===== src/rtl/fp32_div_iter.sv =====
// fp32_div_iter: multi-cycle IEEE-754 single-precision divider (A / B).
// Radix-2 restoring mantissa divider producing one quotient bit per clock,
// followed by a single normalize / round-to-nearest-even / pack edge.
// Subnormal operands are flushed to zero and subnormal results flush to zero.
module fp32_div_iter #(
   parameter logic [31:0] CANON_NAN = 32'h7FC0_0000
) (
   input  logic        clk,
   input  logic        rst,
   input  logic        in_valid,
   output logic        in_ready,
   input  logic [31:0] A,
   input  logic [31:0] B,
   output logic        out_valid,
   input  logic        out_ready,
   output logic [31:0] result,
   output logic        out_nv,
   output logic        out_dz
);

   localparam int Q_BITS = 26;
   localparam logic [4:0] LAST_STEP = 5'(Q_BITS - 1);

   typedef enum logic [1:0] {
      S_IDLE   = 2'd0,
      S_DIVIDE = 2'd1,
      S_ROUND  = 2'd2,
      S_DONE   = 2'd3
   } state_t;

   state_t             state_q, state_d;
   logic               sign_q, sign_d;
   logic signed [9:0]  exp_q, exp_d;
   logic [23:0]        mb_q, mb_d;
   logic [25:0]        rem_q, rem_d;
   logic [25:0]        quo_q, quo_d;
   logic [4:0]         cnt_q, cnt_d;
   logic               spec_q, spec_d;
   logic [31:0]        spec_res_q, spec_res_d;
   logic               spec_nv_q, spec_nv_d;
   logic               spec_dz_q, spec_dz_d;
   logic [31:0]        result_q, result_d;
   logic               nv_q, nv_d;
   logic               dz_q, dz_d;

   // Operand unpack and classification (only meaningful on the accept edge)
   logic [7:0]  ea, eb;
   logic [22:0] fa, fb;
   logic        s_res;
   logic        za, zb, ia, ib, na, nb;
   logic        op_special;
   logic [31:0] op_spec_res;
   logic        op_spec_nv, op_spec_dz;

   assign ea    = A[30:23];
   assign eb    = B[30:23];
   assign fa    = A[22:0];
   assign fb    = B[22:0];
   assign s_res = A[31] ^ B[31];
   assign za    = (ea == 8'd0);
   assign zb    = (eb == 8'd0);
   assign ia    = (ea == 8'hFF) && (fa == 23'd0);
   assign ib    = (eb == 8'hFF) && (fb == 23'd0);
   assign na    = (ea == 8'hFF) && (fa != 23'd0);
   assign nb    = (eb == 8'hFF) && (fb != 23'd0);
   assign op_special = za | zb | ia | ib | na | nb;

   // Special-operand result table, resolved in priority order
   always_comb begin
      op_spec_res = {s_res, 31'd0};
      op_spec_nv  = 1'b0;
      op_spec_dz  = 1'b0;
      if (na || nb || (za && zb) || (ia && ib)) begin
         op_spec_res = CANON_NAN;
         op_spec_nv  = 1'b1;
      end else if (ia) begin
         op_spec_res = {s_res, 8'hFF, 23'd0};
      end else if (zb) begin
         op_spec_res = {s_res, 8'hFF, 23'd0};
         op_spec_dz  = 1'b1;
      end else begin
         op_spec_res = {s_res, 31'd0};
      end
   end

   // One restoring-division step on the current partial remainder
   logic        q_bit;
   logic [25:0] rem_sub;

   always_comb begin
      q_bit   = (rem_q >= {2'b00, mb_q});
      rem_sub = q_bit ? (rem_q - {2'b00, mb_q}) : rem_q;
   end

   // Normalize the 26-bit quotient, round to nearest even, and pack
   logic [22:0]       frac_pre;
   logic              guard, sticky, rnd_up;
   logic signed [9:0] exp_n, exp_r;
   logic [23:0]       frac_inc;
   logic [31:0]       rnd_res;

   always_comb begin
      if (quo_q[25]) begin
         frac_pre = quo_q[24:2];
         guard    = quo_q[1];
         sticky   = quo_q[0] | (rem_q != 26'd0);
         exp_n    = exp_q;
      end else begin
         frac_pre = quo_q[23:1];
         guard    = quo_q[0];
         sticky   = (rem_q != 26'd0);
         exp_n    = exp_q - 10'sd1;
      end
      rnd_up   = guard & (sticky | frac_pre[0]);
      frac_inc = {1'b0, frac_pre} + {23'd0, rnd_up};
      // A carry out of the fraction leaves frac_inc[22:0] at zero already
      exp_r    = exp_n + (frac_inc[23] ? 10'sd1 : 10'sd0);
      if (exp_r >= 10'sd255)
         rnd_res = {sign_q, 8'hFF, 23'd0};
      else if (exp_r <= 10'sd0)
         rnd_res = {sign_q, 31'd0};
      else
         rnd_res = {sign_q, exp_r[7:0], frac_inc[22:0]};
   end

   // Next-state and datapath control for the IDLE/DIVIDE/ROUND/DONE sequence
   always_comb begin
      state_d    = state_q;
      sign_d     = sign_q;
      exp_d      = exp_q;
      mb_d       = mb_q;
      rem_d      = rem_q;
      quo_d      = quo_q;
      cnt_d      = cnt_q;
      spec_d     = spec_q;
      spec_res_d = spec_res_q;
      spec_nv_d  = spec_nv_q;
      spec_dz_d  = spec_dz_q;
      result_d   = result_q;
      nv_d       = nv_q;
      dz_d       = dz_q;
      unique case (state_q)
         S_IDLE: begin
            if (in_valid) begin
               sign_d     = s_res;
               exp_d      = $signed({2'b00, ea}) - $signed({2'b00, eb}) + 10'sd127;
               rem_d      = {2'b00, 1'b1, fa};
               mb_d       = {1'b1, fb};
               quo_d      = 26'd0;
               spec_d     = op_special;
               spec_res_d = op_spec_res;
               spec_nv_d  = op_spec_nv;
               spec_dz_d  = op_spec_dz;
               // Special operands spend a single DIVIDE edge so their
               // result appears two edges after accept.
               cnt_d      = op_special ? LAST_STEP : 5'd0;
               state_d    = S_DIVIDE;
            end
         end
         S_DIVIDE: begin
            quo_d = {quo_q[24:0], q_bit};
            rem_d = {rem_sub[24:0], 1'b0};
            cnt_d = cnt_q + 5'd1;
            if (cnt_q == LAST_STEP)
               state_d = S_ROUND;
         end
         S_ROUND: begin
            result_d = spec_q ? spec_res_q : rnd_res;
            nv_d     = spec_q & spec_nv_q;
            dz_d     = spec_q & spec_dz_q;
            state_d  = S_DONE;
         end
         S_DONE: begin
            if (out_ready)
               state_d = S_IDLE;
         end
         default: state_d = S_IDLE;
      endcase
   end

   // State and datapath registers, all cleared by the asynchronous reset
   always_ff @(posedge clk or negedge rst) begin
      if (!rst) begin
         state_q    <= S_IDLE;
         sign_q     <= 1'b0;
         exp_q      <= 10'sd0;
         mb_q       <= 24'd0;
         rem_q      <= 26'd0;
         quo_q      <= 26'd0;
         cnt_q      <= 5'd0;
         spec_q     <= 1'b0;
         spec_res_q <= 32'd0;
         spec_nv_q  <= 1'b0;
         spec_dz_q  <= 1'b0;
         result_q   <= 32'd0;
         nv_q       <= 1'b0;
         dz_q       <= 1'b0;
      end else begin
         state_q    <= state_d;
         sign_q     <= sign_d;
         exp_q      <= exp_d;
         mb_q       <= mb_d;
         rem_q      <= rem_d;
         quo_q      <= quo_d;
         cnt_q      <= cnt_d;
         spec_q     <= spec_d;
         spec_res_q <= spec_res_d;
         spec_nv_q  <= spec_nv_d;
         spec_dz_q  <= spec_dz_d;
         result_q   <= result_d;
         nv_q       <= nv_d;
         dz_q       <= dz_d;
      end
   end

   assign in_ready  = (state_q == S_IDLE);
   assign out_valid = (state_q == S_DONE);
   assign result    = result_q;
   assign out_nv    = nv_q;
   assign out_dz    = dz_q;

endmodule


===== config.mk =====
export PLATFORM = ihp-sg13g2
export DESIGN_NAME = fp32_div_iter
export DESIGN_NICKNAME = d
export VERILOG_FILES = /design/src/rtl/fp32_div_iter.sv
export SDC_FILE = /design/constraint.sdc
export NUM_CORES = 1
export LEC_CHECK = 0
export BUFFER_PORTS_ARGS = -buffer_cell sg13g2_buf_2
export CAP_MARGIN = 15
export CORE_AREA = 17 17 224 227
export CTS_BUF_LIST = sg13g2_buf_16
export DETAILED_ROUTE_END_ITERATION = 8
export DIE_AREA = 0 0 241 244
export GPL_TIMING_DRIVEN = 0
export PLACE_DENSITY = 0.68
export SLEW_MARGIN = 20
export SYNTH_ARGS = -nofsm -noshare
export SYNTH_HDL_FRONTEND = slang
export SYNTH_SLANG_ARGS = --single-unit

===== constraint.sdc =====
create_clock -name clk -period 4.1 [get_ports clk]
set_input_delay 0.205 -clock clk [delete_from_list [all_inputs] [get_ports clk]]
set_output_delay 0.205 -clock clk [all_outputs]
set_load 0.05 [all_outputs]

==> results of run 1 <==
-- state kept, by name (all words and copies together), names as in the netlist, 2 cells and up --
name        cells
rem_q          26
spec_res_q      3
exp_q          10
cnt_q           5
result         32
mb_q           24
state_q         2
quo_q          26
-- report_power, final --
part           switching [mW]  internal, mW  total, mW
clock                   0.593          1.73       2.33
combinational            1.92          1.24       3.16
sequential              0.164          2.42       2.58
-- final timing paths --
| path | start | endpoint | slack, ps |
|---|---|---|---|
| setup / recovery | quo_q[25] | result[9] | 940 |
| hold / removal | B[7] | mb_q[7] | 100 |
| setup reg to reg | quo_q[25] | result[9] | 940 |
| hold reg to reg | result[10] | result[10] | 280 |
| max in group asynchronous | rst | mb_q[10] | 2900 |
| min in group asynchronous | rst | result[21] | 450 |
-- synthesized netlist by cell type --
master and number:
buf_4 8, or4_1 25, a21oi_1 70, nor2_1 75
nand4_1 37, nand2_1 112, or2_1 3, inv_1 68
and2_2 1, nand3_1 60, or3_1 4, nand2b_2 1
nor3_1 22, buf_8 10, dfrbpq_1 133, a22oi_1 56
and4_1 9, o21ai_1 99, buf_1 80, buf_2 27
nor2_2 1, and2_1 23, nor3_2 1, nand2b_1 47
nand3b_1 6, a21o_1 13, nor2b_1 23, nor4_1 24
mux2_1 37, xor2_1 38, a21oi_2 1, a221oi_1 6
and3_1 6, nand2_2 1, buf_16 3, and4_2 1
xnor2_1 41
-- layout by cell type, fill, tap and decap left out, types with 24 or more instances in the layout --
| cell type | netlist | layout |
|---|---|---|
| buf_1 | 80 | 167 |
| dfrbpq_1 | 133 | 133 |
| buf_2 | 27 | 128 |
| nand2_1 | 112 | 112 |
| o21ai_1 | 99 | 99 |
| nor2_1 | 75 | 75 |
| inv_1 | 68 | 73 |
| a21oi_1 | 70 | 70 |
| nand3_1 | 60 | 60 |
| a22oi_1 | 56 | 56 |
| buf_16 | 3 | 52 |
| nand2b_1 | 47 | 47 |
| xnor2_1 | 41 | 41 |
| xor2_1 | 38 | 38 |
| nand4_1 | 37 | 37 |
| mux2_1 | 37 | 37 |
| or4_1 | 25 | 25 |
| nor4_1 | 24 | 24 |
-- kinds of logic after synthesis --
kind of cell / after synthesis / synth area share (%)
xor gates and xnor gates: 79 / 6.810
buffers and inverters: 196 / 10.00
DFF: 133 / 38.70
AOI/OAI and AO/OA: 245 / 14.30
and+or+nand+nor: 482 / 26.21
muxes: 37 / 3.987
-- through the flow --
step	setup WS, ps	cells	hold WS [ps]
floorplan	1550	1172	261.3
global placement	1280	1273	272.2
detailed placement	929.4	1360	276.3
CTS	912.0	1414	68.61
global route	716.2	1414	58.67
finish	940.0	1414	95.37
-- critical path: cells and delay by family (launching register included) --
family	cells	cell delay (ps)
xor+xnor	1	140
mux	1	150
compound gates	2	180
buf+inv	8	850
simple gates	9	1540
flops	1	180
-- routing by layer --
layer   GRT usage [%]  wire (um)
Metal5              0          0
Metal4         0.1885       1806
Metal3          14.46      17920
Metal2          22.69      20380
-- area by class of cell --
class,instances,area [sq um],share of cell area (%)
Multi-Input combinational cell,843,8640,41.87
Sequential cell,133,6516,31.57
Clock buffer,49,2223,10.77
Timing Repair Buffer,188,1548,7.500
Buffer,128,1314,6.365
Inverter,68,370.1,1.794
Clock inverter,5,27.22,0.1319
==> flow_summary.yaml, run 1 <==
power:
  fin_total_pwr_mw: 8.065
  irDropWorstVdd_mv: 7.628
  power_leakage_nw: 1535
  p_per_area_nw_per_um2: 390.8
clock_tree:
  clk_latency_ps: 290
  cts_made_buffers: 49
  cts-root-buf: "buf_16"
  clk_path_buf_depth: 3
  cts_num_sinks: 133
  cts_resized: 0
  cts_setup_buffers: 0
  cts_tree: "built"
  htreeDepth: 5
  clkSlewWorstSetupHoldPaths_ps: 20
  cts_hold_buf: 0
detailed_routing:
  drt-total-wl_mm: 40.11
  drc_errors: 0
  post_drt_wl_per_cell_um: 28.36
  vias: 9152
  vias_per_cell: 6.472
  dr.first_iter.drc_count: 500
  ant_nets: 0
  firstDrtPassIters: 5
logic_synthesis:
  synthDistinctLibCells: 37
  yosys_warnings: 1
  synth_area_sq_um: 16840
  synth_top_area_share_pct: 38.70
  ys_top_cells_by_area: "dfrbpq_1 (39%), o21ai_1 (5.3%), nand2_1 (4.8%), mux2_1 (4.0%), a21oi_1 (3.8%)"
  synth_cells: 1172
  synth_area_per_cell_sq_um: 14.37
  yosysTopAreaCell: "dfrbpq_1"
  synth_seq_cells: 133
  synthesis.nets: 1240
  yosysSeqAreaShare_pct: 38.70
grt:
  grt_overflow: 0
  grt_usage_pct: 9.100
  grt_max_degree: 17
  grt_pass1_wl_mm: 62.06
  antenna_found_initial: 0
  grt_pass1_vias: 9195
timing:
  fin_crit_ps: 3160
  fmax_mhz: 316.5
  fin_tns_setup_ps: 0
  setup_viol: 0
  relSlewSlack_pct: 86.62
  drv_fanout: 1
  rsz0062_at_grt: "false"
  finalMaxSlewViolations: 0
  min_period_over_period_pct: 77.07
  hold_viol_final: 0
  skew_ps: 18.63
  worst_slew_pin_slew_ps: 335.6
run:
  max_cap_violations: 0
critical_path:
  crit_fanout: 8
  cp-end-kind: "flip-flop"
  cp.arrival_ps: 3320
  startpoint_type: "flip-flop"
  slowest_delay_ps: 280
  critPathKind: "reg2reg"
  cp_common_cell: "buf_8"
  crit_chain: "buf_8 -> buf_8 -> buf_1 -> mux2_1 -> and4_1 -> nand3_1 -> nor3_2 -> and4_1 -> buf_8 -> and4_1 -> and2_2 -> buf_8 -> a21oi_2 -> xnor2_1 -> nor2_2 -> nand2_2 -> or4_1 -> buf_8 -> buf_16 -> buf_1 -> o21ai_1"
  slowest_stage: "nor3_2"
  critPathRequiredTime_ps: 4260
  reg2reg_depth: 21
status:
  violations: "max-fanout violations"
  status: "finished with violations"
final_layout:
  nFillCells: 2534
  area_growth_pct: 22.55
  antenna_cells: 0
  final_util_pct: 48.09
  layout-drive-gt1-share_pct: 14.50
  design_area_sq_um: 20640
  nNetsFinal: 1479
floorplan:
  die_h_um: 244
  dieArea_sq_um: 58800
  die_w_um: 241
  num_tap_cells: 0
  initial_core_util_pct: 39.24
  core-area_sq_um: 42910
  rows: 55
  num_io_pins: 104
hold_path:
  whs_path_depth: 3
  worstHoldPathType: "in2reg"
placed_design:
  place_congestion: 0.5271
  hpwl_mm: 31.41
  dpl_cell_area_sq_um: 18390
  port_buffers: 101
(Power assumes the default switching activity.)
==> run 2, diff against run 1 <==
==> constraint.sdc (replaced) <==
create_clock -name clk -period 3 [get_ports clk]
set_input_delay 0.15 -clock clk [delete_from_list [all_inputs] [get_ports clk]]
set_output_delay 0.15 -clock clk [all_outputs]
set_load 0.05 [all_outputs]
==> run 2 against run 1 <==
  * The run still ends with max-fanout violations unresolved
  * Die area unchanged
  * Clock skew is 0.61 ps higher
  * Sequential power up 37%
  * Sequential share of layout area down 0.21 points
  * Cell count grew 0.92%
  * Clock-buffer cell count is the same
  * Wire length rose by 0.43%
==> flow_summary.yaml, run 2 (synthesized netlist as in run 1, its figures left out) <==
status:
  status: "finished with violations"
  violations: "max-fanout violations"
final_layout:
  design_area_sq_um: 20770
  area_growth_pct: 23.36
  seq_area_sq_um: 6516
  antenna_cells: 0
  final_common_cell: "buf_1"
  stdcell_count: 1427
  multiInputGateArea_sq_um: 8644
  largest_register_ffs: 32
  nNetsFinal: 1492
  final_cell_mix: "buf_1 (170), buf_2 (136), dfrbpq_1 (133)"
  nFillCells: 2530
  layout-drive-gt1-share_pct: 15.14
floorplan:
  dieArea_sq_um: 58800
  die_h_um: 244
  num_io_pins: 104
  die_w_um: 241
  rows: 55
  core-area_sq_um: 42910
  initial_core_util_pct: 39.24
  num_tap_cells: 0
timing:
  relSlewSlack_pct: 87.76
  min_period_over_period_pct: 94.50
  skew_ps: 19.24
  fmax_mhz: 352.7
  finalMaxSlewViolations: 0
  fin_crit_ps: 2835
  setup_ws_ps: 165.0
  setup_viol: 0
  hold_viol_final: 0
  hold_ws_ps: 39.18
  worst_slew_pin_slew_ps: 306.8
  fin_tns_setup_ps: 0
  drv_fanout: 1
detailed_routing:
  firstDrtPassIters: 7
  drc_errors: 0
  dr.first_iter.drc_count: 552
  wl_metal3_mm: 18.00
  vias: 9246
  route.metal4.wl_mm: 1.780
  vias_per_cell: 6.479
  drt-total-wl_mm: 40.28
  wl_metal2_mm: 20.47
  post_drt_wl_per_cell_um: 28.23
  ant_nets: 0
placed_design:
  place_inst: 1360
  pre_cts_slack_ps: -170.6
  dpl_cell_area_sq_um: 18390
  place_congestion: 0.5271
  hpwl_mm: 31.41
  port_buffers: 101
grt:
  grt_usage_pct: 9.103
  grt_pass1_wl_mm: 62.07
  grt_overflow: 0
  grt_max_degree: 17
  grt_pass1_vias: 9200
  antenna_found_initial: 0
power:
  p_per_area_nw_per_um2: 536.1
  irDropWorstVdd_mv: 10.35
  power_leakage_nw: 1529
clock_tree:
  htreeDepth: 5
  cts-root-buf: "buf_16"
  cts_made_buffers: 49
  clk_path_buf_depth: 3
  cts_hold_buf: 0
  clkSlewWorstSetupHoldPaths_ps: 20
  clk_latency_ps: 300
  cts_tree: "built"
  cts_num_sinks: 133
run:
  max_cap_violations: 0
hold_path:
  whs_path_depth: 3
  min_from: "B[7]"
  whs_endpoint: "mb_q[7]"
  worstHoldPathType: "in2reg"
critical_path:
  startpoint_type: "flip-flop"
  reg2reg_slack_ps: 170
  cp.arrival_ps: 3000
  crit_fanout: 8
  critPathRequiredTime_ps: 3160
  r2r-start: "quo_q[25]"
  reg2reg_to: "result[12]"
  critPathKind: "reg2reg"
  reg2reg_depth: 20
  cp-end-kind: "flip-flop"
==> run 2: cell type report <==
class / instances / area share [%]
Clock buffer: 49 / 10.70
Multi-Input combinational cell: 843 / 41.61
Clock inverter: 5 / 0.1310
Inverter: 68 / 1.782
Timing Repair Buffer: 201 / 8.088
Buffer: 128 / 6.324
Sequential cell: 133 / 31.37
==> run 2: worst max-delay path by stage <==
stage               startpoint         end  slack (ps)  depth (start not counted)
floorplan             quo_q[1]   result[4]         450                         19
global placement      quo_q[1]   result[3]         180                         20
finish               quo_q[25]  result[12]         170                         20
detailed placement   quo_q[25]   result[9]        -170                         21
global route          quo_q[1]   result[3]          -2                         21
CTS                  quo_q[25]   result[9]          50                         21
==> run 2: through the flow <==
step | utilization (%) | total power, mW
2_1_floorplan | - | 6.528
3_3_place_gp | 41.38 | 7.438
3_5_place_dp | 42.85 | 7.773
4_1_cts | 48.11 | 10.99
5_1_grt | 48.41 | 11.68
6_report | 48.41 | 11.14
==> run 2: routing by layer <==
metal	track usage [%]	vias to the layer above	part of all wire [%]
Metal1	-	4643	-
Metal2	22.68	4300	51
Metal3	14.47	301	45
Metal4	0.1885	2	4.4
Metal5	0	-	0.067
==> run 2: repair_timing <==
| action | CTS | global route |
|---|---|---|
| endpoints found under the setup margin | 16 | 35 |
| setup buffers | 1 | 12 |
| pin swaps | 1 | 12 |
| gates resized for setup | 1 | 8 |
==> run 2: worst max-delay path, stage by stage, from the launching register on <==
cell and delay (ps):
dfrbpq_1 180, buf_8 90, buf_8 70, buf_2 120
mux2_1 150, and4_1 170, nand3_1 150, nor3_2 160
and4_1 190, buf_8 90, and4_1 170, and2_2 120
buf_8 70, nand3_1 70, nor2b_1 100, xnor2_1 140
or4_1 240, buf_8 110, buf_16 80, buf_2 110
o21ai_1 110
==> run 2: where the power goes <==
| group | switching (mW) | internal [mW] |
|---|---|---|
| clock | 0.815 | 2.37 |
| sequential | 0.224 | 3.30 |
| combinational | 2.65 | 1.77 |
| total | 3.69 | 7.44 |
